File: src/rtl/unary_add_seq.sv
// unary_add_seq: drives a 10-bit unary adder through one complete operation.
// A request supplies two binary operands. The sequencer clears the adder and
// emits unary pulse trains on add_a/add_b. It then switches the adder to read
// mode and deserialises add_dout, MSB first, into a binary sum. The sum and a
// sticky overflow flag go back over a response port.
//
// Handshakes: a transfer happens on a rising clk edge where valid && ready.
// A producer holds valid and its payload stable until that edge. req_ready is
// high only in IDLE. rsp_valid is high only in RESP, and rsp_sum/rsp_ovf hold
// their values until the transfer.
//
// Every adder-facing and response output is a register. Each is loaded from
// the decode of the next state, so it changes on the same edge as the state.
module unary_add_seq #(
  parameter int WIDTH    = 10,
  parameter int READ_LAT = 1
) (
  input  logic             clk,
  input  logic             rst_n,
  // request port
  input  logic             req_valid,
  output logic             req_ready,
  input  logic [WIDTH-1:0] req_a,
  input  logic [WIDTH-1:0] req_b,
  // response port
  output logic             rsp_valid,
  input  logic             rsp_ready,
  output logic [WIDTH-1:0] rsp_sum,
  output logic             rsp_ovf,
  // unary adder interface
  output logic             add_rst_n,
  output logic             add_en,
  output logic             add_a,
  output logic             add_b,
  output logic             add_rw,
  input  logic             add_dout,
  input  logic             add_c,
  // observability
  output logic [2:0]       dbg_state
);

  typedef enum logic [2:0] {
    S_IDLE  = 3'd0,
    S_CLEAR = 3'd1,
    S_PHI   = 3'd2,
    S_PLO   = 3'd3,
    S_READ  = 3'd4,
    S_RESP  = 3'd5
  } state_t;

  // The READ phase has READ_LAT settle cycles, then WIDTH shift cycles.
  localparam int RD_CYC = READ_LAT + WIDTH;
  localparam int RCW    = $clog2(RD_CYC + 1);
  localparam logic [RCW-1:0]   RD_LAST   = RCW'(RD_CYC - 1);
  localparam logic [RCW-1:0]   RD_SETTLE = RCW'(READ_LAT);
  localparam logic [RCW-1:0]   RD_ONE    = RCW'(1);
  localparam logic [WIDTH-1:0] CNT_ONE   = WIDTH'(1);

  state_t           r_state;
  state_t           w_next;

  logic [WIDTH-1:0] r_cnt_a;
  logic [WIDTH-1:0] r_cnt_b;
  logic [WIDTH-1:0] r_shift;
  logic [RCW-1:0]   r_rd_cnt;

  logic             r_req_ready;
  logic             r_rsp_valid;
  logic [WIDTH-1:0] r_rsp_sum;
  logic             r_rsp_ovf;
  logic             r_add_rst_n;
  logic             r_add_en;
  logic             r_add_a;
  logic             r_add_b;
  logic             r_add_rw;

  logic             w_accept;
  logic             w_pulses_left;
  logic             w_sample_c;
  logic             w_req_ready;
  logic             w_rsp_valid;
  logic             w_add_rst_n;
  logic             w_add_en;
  logic             w_add_a;
  logic             w_add_b;
  logic             w_add_rw;

  assign w_accept      = req_valid && r_req_ready;
  assign w_pulses_left = (r_cnt_a != '0) || (r_cnt_b != '0);
  // add_c is meaningful only once the adder has left its reset cycle.
  assign w_sample_c    = (r_state == S_PHI) || (r_state == S_PLO) ||
                         (r_state == S_READ);

  // State register.
  always_ff @(posedge clk or negedge rst_n) begin
    if (!rst_n) begin
      r_state <= S_IDLE;
    end else begin
      r_state <= w_next;
    end
  end

  // Next-state and next-output decode.
  always_comb begin
    w_next      = r_state;
    w_req_ready = 1'b0;
    w_rsp_valid = 1'b0;
    w_add_rst_n = 1'b1;
    w_add_en    = 1'b0;
    w_add_a     = 1'b0;
    w_add_b     = 1'b0;
    w_add_rw    = 1'b0;

    case (r_state)
      S_IDLE:  if (w_accept) w_next = S_CLEAR;
      S_CLEAR: w_next = w_pulses_left ? S_PHI : S_READ;
      S_PHI:   w_next = S_PLO;
      S_PLO:   w_next = w_pulses_left ? S_PHI : S_READ;
      S_READ:  if (r_rd_cnt == RD_LAST) w_next = S_RESP;
      S_RESP:  if (rsp_ready) w_next = S_IDLE;
      default: w_next = S_IDLE;
    endcase

    case (w_next)
      S_IDLE:  w_req_ready = 1'b1;
      S_CLEAR: w_add_rst_n = 1'b0;
      S_PHI: begin
        w_add_en = 1'b1;
        // The counters still hold their pre-decrement values here.
        w_add_a  = (r_cnt_a != '0);
        w_add_b  = (r_cnt_b != '0);
      end
      S_PLO:   w_add_en = 1'b1;
      S_READ: begin
        w_add_en = 1'b1;
        w_add_rw = 1'b1;
      end
      S_RESP:  w_rsp_valid = 1'b1;
      default: w_req_ready = 1'b0;
    endcase
  end

  // Registered control outputs, loaded from the next-state decode.
  always_ff @(posedge clk or negedge rst_n) begin
    if (!rst_n) begin
      r_req_ready <= 1'b1;
      r_rsp_valid <= 1'b0;
      r_add_rst_n <= 1'b1;
      r_add_en    <= 1'b0;
      r_add_a     <= 1'b0;
      r_add_b     <= 1'b0;
      r_add_rw    <= 1'b0;
    end else begin
      r_req_ready <= w_req_ready;
      r_rsp_valid <= w_rsp_valid;
      r_add_rst_n <= w_add_rst_n;
      r_add_en    <= w_add_en;
      r_add_a     <= w_add_a;
      r_add_b     <= w_add_b;
      r_add_rw    <= w_add_rw;
    end
  end

  // Pulse counters: latched on accept, decremented on each PHI entry.
  always_ff @(posedge clk or negedge rst_n) begin
    if (!rst_n) begin
      r_cnt_a <= '0;
      r_cnt_b <= '0;
    end else if (r_state == S_IDLE) begin
      if (w_accept) begin
        r_cnt_a <= req_a;
        r_cnt_b <= req_b;
      end
    end else if (w_next == S_PHI) begin
      if (r_cnt_a != '0) r_cnt_a <= r_cnt_a - CNT_ONE;
      if (r_cnt_b != '0) r_cnt_b <= r_cnt_b - CNT_ONE;
    end
  end

  // READ-phase cycle counter, held at zero outside READ.
  always_ff @(posedge clk or negedge rst_n) begin
    if (!rst_n) begin
      r_rd_cnt <= '0;
    end else if (r_state == S_READ) begin
      r_rd_cnt <= r_rd_cnt + RD_ONE;
    end else begin
      r_rd_cnt <= '0;
    end
  end

  // Deserialiser: shifts add_dout in MSB first after the settle cycles.
  always_ff @(posedge clk or negedge rst_n) begin
    if (!rst_n) begin
      r_shift <= '0;
    end else if ((r_state == S_READ) && (r_rd_cnt >= RD_SETTLE)) begin
      r_shift <= {r_shift[WIDTH-2:0], add_dout};
    end
  end

  // Response sum: takes the last serial bit directly on the edge into RESP.
  always_ff @(posedge clk or negedge rst_n) begin
    if (!rst_n) begin
      r_rsp_sum <= '0;
    end else if ((r_state == S_READ) && (w_next == S_RESP)) begin
      r_rsp_sum <= {r_shift[WIDTH-2:0], add_dout};
    end
  end

  // Sticky overflow: cleared on accept, ORs add_c during PHI/PLO/READ.
  always_ff @(posedge clk or negedge rst_n) begin
    if (!rst_n) begin
      r_rsp_ovf <= 1'b0;
    end else if (w_accept) begin
      r_rsp_ovf <= 1'b0;
    end else if (w_sample_c) begin
      r_rsp_ovf <= r_rsp_ovf | add_c;
    end
  end

  assign req_ready = r_req_ready;
  assign rsp_valid = r_rsp_valid;
  assign rsp_sum   = r_rsp_sum;
  assign rsp_ovf   = r_rsp_ovf;
  assign add_rst_n = r_add_rst_n;
  assign add_en    = r_add_en;
  assign add_a     = r_add_a;
  assign add_b     = r_add_b;
  assign add_rw    = r_add_rw;
  assign dbg_state = r_state;

endmodule

File: config.mk
export PLATFORM = ihp-sg13g2
export DESIGN_NAME = unary_add_seq
export DESIGN_NICKNAME = d
export VERILOG_FILES = /design/src/rtl/unary_add_seq.sv
export SDC_FILE = /design/constraint.sdc
export NUM_CORES = 1
export LEC_CHECK = 0
export BUFFER_PORTS_ARGS = -buffer_cell sg13g2_buf_2
export CAP_MARGIN = 10
export CORE_MARGIN = 20
export CORE_UTILIZATION = 55
export CTS_CLUSTER_SIZE = 7
export DETAILED_ROUTE_END_ITERATION = 12
export GPL_TIMING_DRIVEN = 0
export PLACE_DENSITY = 0.8
export SYNTH_ARGS = -nofsm -noshare
export SYNTH_HDL_FRONTEND = slang
export SYNTH_SLANG_ARGS = --single-unit
File: constraint.sdc
create_clock -name clk -period 3.2 [get_ports clk]
set_input_delay 0.64 -clock clk [delete_from_list [all_inputs] [get_ports clk]]
set_output_delay 0.64 -clock clk [all_outputs]
set_load 0.01 [all_outputs]
==> flow_summary.json, run 1 <==
{
  "period_share_pct": 57.2,
  "synth.area.mux_share_pct": 7.61,
  "grt_pass1_wl_um": 13900,
  "drive_above_1_share_pct": 20.4,
  "synth_comb_area_leader": "simple AND/OR/NAND/NOR gates",
  "clockBufferDepth": 2,
  "cts-htree-levels": 3,
  "synth_area_mm2": 0.00479,
  "setup_viol": 0,
  "p_leak_nw": 192,
  "track_usage_pct": 6.91,
  "routed_wl_um": 8620,
  "cp_max_fo": 8,
  "cap_violations": 0,
  "critical-path-top-delay-family": "buffers and inverters",
  "place.gp.congestion": 0.497,
  "vias": 2142,
  "place_hpwl_um": 6920,
  "fill_cells": 395,
  "wl_per_cell_um": 25.5,
  "fmax_mhz": 547,
  "area_delta_synth_final_pct": 14.8,
  "viasPerCell": 6.34,
  "ctsHoldBuffers": 0,
  "cts_setup_buffers": 0,
  "end_kind": "flop",
  "drt_iter0_drc": 128,
  "tightest_slew_ps": 369,
  "cts_root_buf": "buf_4",
  "core_area_mm2": 0.00810,
  "drv_fanout": 0,
  "power.internal_w": 0.00139,
  "crit_buf_inv": 5,
  "clk_latency_ps": 230,
  "period_needed_ps": 1830,
  "p_seq_share_pct": 65.7,
  "fin_setup_tns_ps": 0,
  "ys_seq_elements": 54,
  "antenna_found_initial": 0,
  "slew_viol_final": 0,
  "crit_slowest_cell": "buf_1",
  "clkSinkCount": 54,
  "port_buffers": 46,
  "arrival_ps": 1930,
  "avgSynthCellArea_um2": 18.4,
  "postRouteAntennaNets": 0,
  "critPathMaxStageDelay_ps": 240,
  "finClkSkew_ps": 5.19,
  "num_rows": 23,
  "crit_type": "reg2reg",
  "yosysWarnings": 1,
  "path_clk_slew_ps": 50,
  "multi_input_area_mm2": 0.00191,
  "dieWidth_um": 133,
  "grt_pass1_vias": 2194,
  "synth-xor-area-share_pct": 0.909,
  "clock_power_share_pct": 13.2,
  "dieArea_mm2": 0.0178,
  "cp-start-kind": "flop",
  "yosysUniqueCellTypes": 31,
  "hold_slack_ps": 301,
  "synth_compound_area_share_pct": 13.3,
  "swShare_pct": 23.9,
  "status": "finished, final reports clean",
  "wl_metal2_um": 4850,
  "cts_buffers": 9,
  "critical_path_required_ps": 3300,
  "worst_path_most_repeated_cell": "buf_1",
  "cts_tree": "built",
  "initial_utilization_pct": 59.2,
  "pwr-share-comb_pct": 21.1,
  "seqCellArea_mm2": 0.00265,
  "cts-resized-gates": 0,
  "hold_viol_final": 0,
  "dr.pass1.iters": 4,
  "grt_overflow": 0,
  "die_h_um": 133,
  "num_tap_cells": 0,
  "synth-seq-area-share_pct": 55.2,
  "wl_metal4_um": 100,
  "synth-simple-area-share_pct": 18.1,
  "synth_ff_type": "dfrbpq_1",
  "path_cells": "buf_8, buf_1, nor3_2, buf_1, nand2_2, o21ai_1, buf_8, buf_1, o21ai_1, a22oi_1",
  "diodes": 0,
  "syn-num-nets": 286,
  "grt_max_degree": 9,
  "min_path_type": "reg2reg",
  "slew_headroom_pct": 85.3,
  "power_per_cell_area_mw_per_mm2": 331,
  "final_nets": 364,
  "metal3_length_um": 3670,
  "syn_inst": 260,
  "ioPinCount": 47,
  "drc_errors": 0,
  "switchingPower_w": 0.000434,
  "ir_worst_vdd_uv": 1590,
  "rsz0062_at_grt": "no"
}
[synthesized netlist by cell type, types with 5 or more instances]
library cell,n,area [um^2]
a21oi_1,15,136
a22oi_1,9,97.6
and2_1,8,72.6
buf_8,5,118
dfrbpq_1,54,2650
inv_1,12,65.3
mux2_1,19,345
nand2_1,17,123
nand3_1,11,99.8
nor2_1,20,145
nor2b_1,5,45.4
nor3_1,5,45.4
nor4_1,6,65.3
o21ai_1,37,336
[layout make-up]
| type | count | area share, % |
|---|---|---|
| flip-flops and latches | 54 | 48.1 |
| multi-input cells | 182 | 34.7 |
| repair buffers | 67 | 10.4 |
| plain buffers | 10 | 2.84 |
| clock buffers | 9 | 2.37 |
| inverters | 14 | 1.45 |
| clock inverters | 2 | 0.198 |
[layout by cell type, fill, tap and decap left out, types with 6 or more instances in the layout]
master    instances
a21oi_1          15
a22oi_1           9
and2_1            8
buf_1            25
buf_2            47
buf_4             9
dfrbpq_1         54
inv_1            14
mux2_1           19
nand2_1          17
nand3_1          11
nor2_1           20
nor4_1            6
o21ai_1          37
[routing by layer]
layer   global-route usage (%)  share of wire (%)  vias up
Metal1                       -                  -     1118
Metal2                    18.1                 56      992
Metal3                    10.5                 43       32
Metal4                  0.0535                1.2        0
Metal5                       0                  0        -
[worst min-delay path, stage by stage, from the launching register on]
cell and delay, ps:
dfrbpq_1 190, a21oi_1 50, nor2_1 40
[sequential cells by signal (all words and copies together), names as in the netlist]
register	flops
add_b	1
r_shift	9
add_rw	1
r_rd_cnt	4
r_cnt_b	10
r_cnt_a	10
rsp_sum	10
req_ready	1
add_en	1
rsp_ovf	1
add_rst_n	1
rsp_valid	1
dbg_state	3
add_a	1
[power groups by stage]
stage | clock [W] | combinational, W | sequential, W
after floorplan | 0 | 0.000266 | 0.00119
after global placement | 0 | 0.000352 | 0.00120
after detailed placement | 0 | 0.000381 | 0.00121
after CTS | 0.000246 | 0.000382 | 0.00120
after global routing | 0.000267 | 0.000428 | 0.00121
final | 0.000241 | 0.000383 | 0.00120
[metrics by stage]
stage	total power, W	setup WS, ps	utilization (%)	instances	area (um^2)
after floorplan	0.00145	1760	-	260	4790
after global placement	0.00156	1430	64.3	306	5210
after detailed placement	0.00159	1250	66.2	327	5360
after CTS	0.00182	1400	68.0	338	5500
after global routing	0.00190	1210	68.0	338	5500
final	0.00182	1370	68.0	338	5500
[cells by family (layout without fill, tap and decap cells)]
logic type                after synthesis  count (layout)
buffers and inverters                  24             102
xor gates and xnor gates                3               3
muxes                                  20              20
and+or+nand+nor                        93              93
AOI/OAI and AO/OA                      66              66
DFF                                    54              54
[worst paths after layout]
kind / from / cells past startpoint / slack (ps) / endpoint
min in group asynchronous: rst_n / 2 / 720 / r_cnt_a[6]
max in group asynchronous: rst_n / 4 / 1960 / r_shift[3]
setup / recovery: dbg_state[0] / 10 / 1370 / r_cnt_b[4]
hold / removal: rsp_ovf / 2 / 300 / rsp_ovf
hold reg to reg: rsp_ovf / 2 / 300 / rsp_ovf
setup reg to reg: dbg_state[0] / 10 / 1370 / r_cnt_b[4]
(Power assumes the default switching activity.)
==> run 2: changes to the inputs <==
clock period = 1.84 ns   (was 3.2 ns; I/O delays follow)
==> flow_summary.json, run 2 (synthesized netlist as in run 1, its figures left out) <==
{
  "status": "finished, final reports clean",
  "p_total_w": 0.00319,
  "dieWidth_um": 133,
  "finClkSkew_ps": 4.59,
  "clk_latency_ps": 230,
  "fmax_mhz": 584,
  "fill_cells": 394,
  "die_h_um": 133,
  "grt_pass1_wl_um": 13900,
  "cts-htree-levels": 3,
  "slew_headroom_pct": 84.9,
  "core_area_mm2": 0.00810,
  "final_common_cell": "dfrbpq_1",
  "p_leak_nw": 189,
  "ir_worst_vdd_uv": 2940,
  "dr.pass1.iters": 4,
  "fin_setup_tns_ps": 0,
  "critical_path_required_ps": 1940,
  "routed_wl_um": 8710,
  "path_clk_slew_ps": 50,
  "crit_type": "reg2reg",
  "tightest_slew_ps": 379,
  "dp.cells": 327,
  "track_usage_pct": 6.91,
  "drc_errors": 0,
  "place_hpwl_um": 6920,
  "port_buffers": 46,
  "fin_area_mm2": 0.00554,
  "drv_fanout": 0,
  "cp-start-kind": "flop",
  "slew_viol_final": 0,
  "setup_viol": 0,
  "wl_metal4_um": 85,
  "grt_max_degree": 9,
  "ioPinCount": 47,
  "clockBufferDepth": 2,
  "cp-startpoint": "dbg_state[0]",
  "initial_utilization_pct": 59.2,
  "min_path_type": "reg2reg",
  "hold_viol_final": 0,
  "path_cells": "buf_8, buf_1, nor3_2, buf_2, nand2_2, o21ai_1, buf_8, buf_1, o21ai_1, a22oi_1",
  "hp-start": "rsp_ovf",
  "fin_cells": 343,
  "metal3_length_um": 3700,
  "cts_buffers": 9,
  "cts_root_buf": "buf_4",
  "final_nets": 369,
  "clkSinkCount": 54,
  "cts_tree": "built",
  "end_kind": "flop",
  "regToRegSetupSlack_ps": 130,
  "dp_slack_ps": 58.9,
  "cap_violations": 0,
  "postRouteAntennaNets": 0,
  "drt_iter0_drc": 129,
  "num_rows": 23,
  "most-common-layout-cells": "dfrbpq_1, buf_2, o21ai_1, buf_1, nor2_1",
  "fin_ws_ps": 129,
  "power_per_cell_area_mw_per_mm2": 577,
  "cp_max_fo": 8,
  "area_delta_synth_final_pct": 15.6,
  "period_share_pct": 93.0,
  "wl_per_cell_um": 25.4,
  "placed_cell_area_mm2": 0.00536,
  "wl_metal2_um": 4930,
  "grt_pass1_vias": 2194,
  "drive_above_1_share_pct": 20.4,
  "arrival_ps": 1810,
  "grt_overflow": 0,
  "dieArea_mm2": 0.0178,
  "period_needed_ps": 1710,
  "critPathMaxStageDelay_ps": 200,
  "diodes": 0,
  "crit_slowest_cell": "dfrbpq_1",
  "reg2reg_from": "dbg_state[0]",
  "antenna_found_initial": 0,
  "num_tap_cells": 0,
  "viasPerCell": 6.34,
  "place.gp.congestion": 0.497,
  "seqCellArea_mm2": 0.00265,
  "vias": 2174,
  "multi_input_area_mm2": 0.00191
}
run 2: cell count changes in the layout (fill, tap and decap cells not counted), sizes merged:
cell,change
buf,+5
run 2: what timing repair did:
| action | 4_1_cts | 5_1_grt |
|---|---|---|
| endpoints found under the setup margin | 0 | 9 |
| resized for setup | 0 | 1 |
| hold buffers | 0 | 0 |
| setup buffers | 0 | 5 |
run 2: path summary, 6_finish.rpt:
| check | to | cells past startpoint |
|---|---|---|
| worst max register to register | r_cnt_b[4] | 10 |
| worst min-delay path | rsp_ovf | 2 |
| worst max-delay path | r_cnt_b[4] | 10 |
| min in group asynchronous | r_cnt_a[6] | 2 |
| max in group asynchronous | r_shift[3] | 4 |
| worst min register to register | rsp_ovf | 2 |
run 2: final cells by class:
type                            count  area share, %
Buffer                             10           2.82
Clock buffer                        9           2.36
Clock inverter                      2          0.197
Inverter                           14           1.44
Multi-Input combinational cell    182           34.5
Sequential cell                    54           47.8
Timing Repair Buffer               72           11.0
run 2: layer usage:
| layer | GRT usage, % | part of all wire, % |
|---|---|---|
| Metal2 | 18.1 | 57 |
| Metal3 | 10.5 | 42 |
| Metal4 | 0.0535 | 0.98 |
| Metal5 | 0 | 0 |
run 2: metrics by stage:
stage,utilization (%),hold WS (ps)
after floorplan,-,274
after global placement,64.3,273
after detailed placement,66.2,290
after CTS,68.0,304
after global routing,68.4,315
final,68.4,300
run 2: where the power goes:
group / switching, W / total (W) / internal [W]
registers: 0.000157 / 0.00208 / 0.00193
logic: 0.000374 / 0.000692 / 0.000318
clock network: 0.000237 / 0.000421 / 0.000184
total: 0.000768 / 0.00319 / 0.00243
run 2: critical path, delay by kind of cell (launching register included):
family | cells | cell delay (ps)
flip-flops | 1 | 200
buffers and inverters | 5 | 710
AND/OR/NAND/NOR | 2 | 320
AO/OA/AOI/OAI | 3 | 350
==> run 3: changes to the inputs <==
CELL_PAD_IN_SITES_DETAIL_PLACEMENT = 1   (was unset)
CELL_PAD_IN_SITES_GLOBAL_PLACEMENT = 2   (was unset)
CORE_UTILIZATION = 38   (was 55)
PLACE_DENSITY = unset   (was 0.8)
PLACE_DENSITY_LB_ADDON = 0.1   (was unset)
==> flow_summary.json, run 3 (synthesized netlist as in run 1, its figures left out) <==
{
  "finClkSkew_ps": 10.8,
  "core_area_mm2": 0.0118,
  "crit_type": "reg2reg",
  "clkSinkCount": 54,
  "ctsHoldBuffers": 0,
  "ir_worst_vdd_uv": 5090,
  "cts_buffers": 9,
  "worst_path_most_repeated_cell": "buf_1",
  "min_path_type": "reg2reg",
  "cap_violations": 0,
  "period_share_pct": 90.0,
  "postRouteAntennaNets": 0,
  "wl_per_cell_um": 29.2,
  "area_delta_synth_final_pct": 15.2,
  "path_clk_slew_ps": 50,
  "place_hpwl_um": 7730,
  "fin_cells": 340,
  "dieArea_mm2": 0.0232,
  "power.internal_w": 0.00241,
  "period_needed_ps": 1660,
  "cp_max_fo": 8,
  "pwr-share-comb_pct": 21.1,
  "critical-path-top-delay-family": "simple AND/OR/NAND/NOR gates",
  "drv_fanout": 0,
  "clock_power_share_pct": 13.7,
  "multi_input_area_mm2": 0.00191,
  "grt_pass1_vias": 2301,
  "final_common_cell": "dfrbpq_1",
  "drt_iter0_drc": 96,
  "dp_slack_ps": -74.5,
  "num_rows": 28,
  "crit_buf_inv": 3,
  "routed_wl_um": 9930,
  "seqCellArea_mm2": 0.00265,
  "swShare_pct": 24.4,
  "grt_max_degree": 9,
  "clockBufferDepth": 2,
  "regToRegSetupSlack_ps": 180,
  "arrival_ps": 1770,
  "fill_cells": 799,
  "cts_root_buf": "buf_4",
  "die_h_um": 152,
  "drc_errors": 0,
  "p_total_w": 0.00319,
  "hold_viol_final": 0,
  "dieWidth_um": 152,
  "antenna_found_initial": 0,
  "most-common-layout-cells": "dfrbpq_1, buf_2, o21ai_1, buf_1, nor2_1",
  "track_usage_pct": 5.88,
  "ioPinCount": 47,
  "end_kind": "flop",
  "final_nets": 366,
  "critPathMaxStageDelay_ps": 220,
  "initial_utilization_pct": 40.5,
  "grt_overflow": 0,
  "cp-start-kind": "flop",
  "fin_ws_ps": 184,
  "grt_pass1_wl_um": 15400,
  "p_seq_share_pct": 65.2,
  "fmax_mhz": 604,
  "drive_above_1_share_pct": 20.6,
  "rsz0062_at_grt": "no",
  "p_leak_nw": 396,
  "diodes": 0,
  "cts-htree-levels": 3,
  "hold_slack_ps": 288,
  "switchingPower_w": 0.000781,
  "cts_tree": "built",
  "dr.pass1.iters": 4,
  "place.gp.congestion": 0.518,
  "slew_headroom_pct": 85.4,
  "dp.cells": 327,
  "clk_latency_ps": 240,
  "slew_viol_final": 0,
  "port_buffers": 46,
  "power_per_cell_area_mw_per_mm2": 579,
  "critical_path_required_ps": 1960,
  "viasPerCell": 6.32,
  "status": "finished, final reports clean",
  "vias": 2149,
  "crit_slowest_cell": "buf_1",
  "path_cells": "buf_1, nor2b_1, nand2b_1, nor4_1, buf_2, buf_1, mux2_1",
  "setup_viol": 0,
  "num_tap_cells": 0,
  "tightest_slew_ps": 366
}
==> run 3: per-stage QoR <==
stage               cell area [um^2]  setup TNS (ps)  util, %
CTS                             5510               0     46.6
global placement                5210               0     44.0
floorplan                       4790               0        -
global route                    5520               0     46.6
detailed placement              5360            -150     45.3
finish                          5520               0     46.6
==> run 3: per-layer routing <==
layer,up-vias,GRT usage (%),share of wire [%],wire length [um]
Metal3,19,9.45,45,4500
Metal2,1001,14.6,54,5340
Metal4,7,0,0.69,69
Metal1,1122,-,-,-
Metal5,-,0,0.20,20
==> run 3: timing repair <==
action / CTS / global route
pin swaps: 0 / 1
resized for setup: 1 / 0
endpoints found under the setup margin: 10 / 6
setup buffers: 1 / 1
==> run 3: power by group through the flow <==
stage	clock network, W	registers [W]	logic [W]
2_1_floorplan	0	0.00207	0.000462
3_3_place_gp	0	0.00210	0.000638
3_5_place_dp	0	0.00210	0.000676
4_1_cts	0.000454	0.00208	0.000681
5_1_grt	0.000498	0.00210	0.000759
6_report	0.000438	0.00208	0.000675
==> run 3: cell type report <==
| class | instances | share of cell area [%] |
|---|---|---|
| flip-flops and latches | 54 | 47.9 |
| clock buffers | 9 | 2.37 |
| repair buffers | 69 | 10.6 |
| inverters | 14 | 1.45 |
| plain buffers | 10 | 2.83 |
| clock inverters | 2 | 0.197 |
| multi-input cells | 182 | 34.6 |
==> run 3: final timing paths <==
kind                              start          to  cells past startpoint
min in group asynchronous         rst_n  rsp_sum[6]                      2
max reg2reg                dbg_state[2]  rsp_sum[9]                      7
max                        dbg_state[2]  rsp_sum[9]                      7
min                             rsp_ovf     rsp_ovf                      2
max in group asynchronous         rst_n  r_cnt_b[7]                      3
min reg2reg                     rsp_ovf     rsp_ovf                      2
==> run 3: worst reg2reg max path: stages (launching register included) <==
cell and delay, ps:
dfrbpq_1 190, buf_1 170, nor2b_1 180, nand2b_1 210, nor4_1 200, buf_2 160
buf_1 220, mux2_1 210
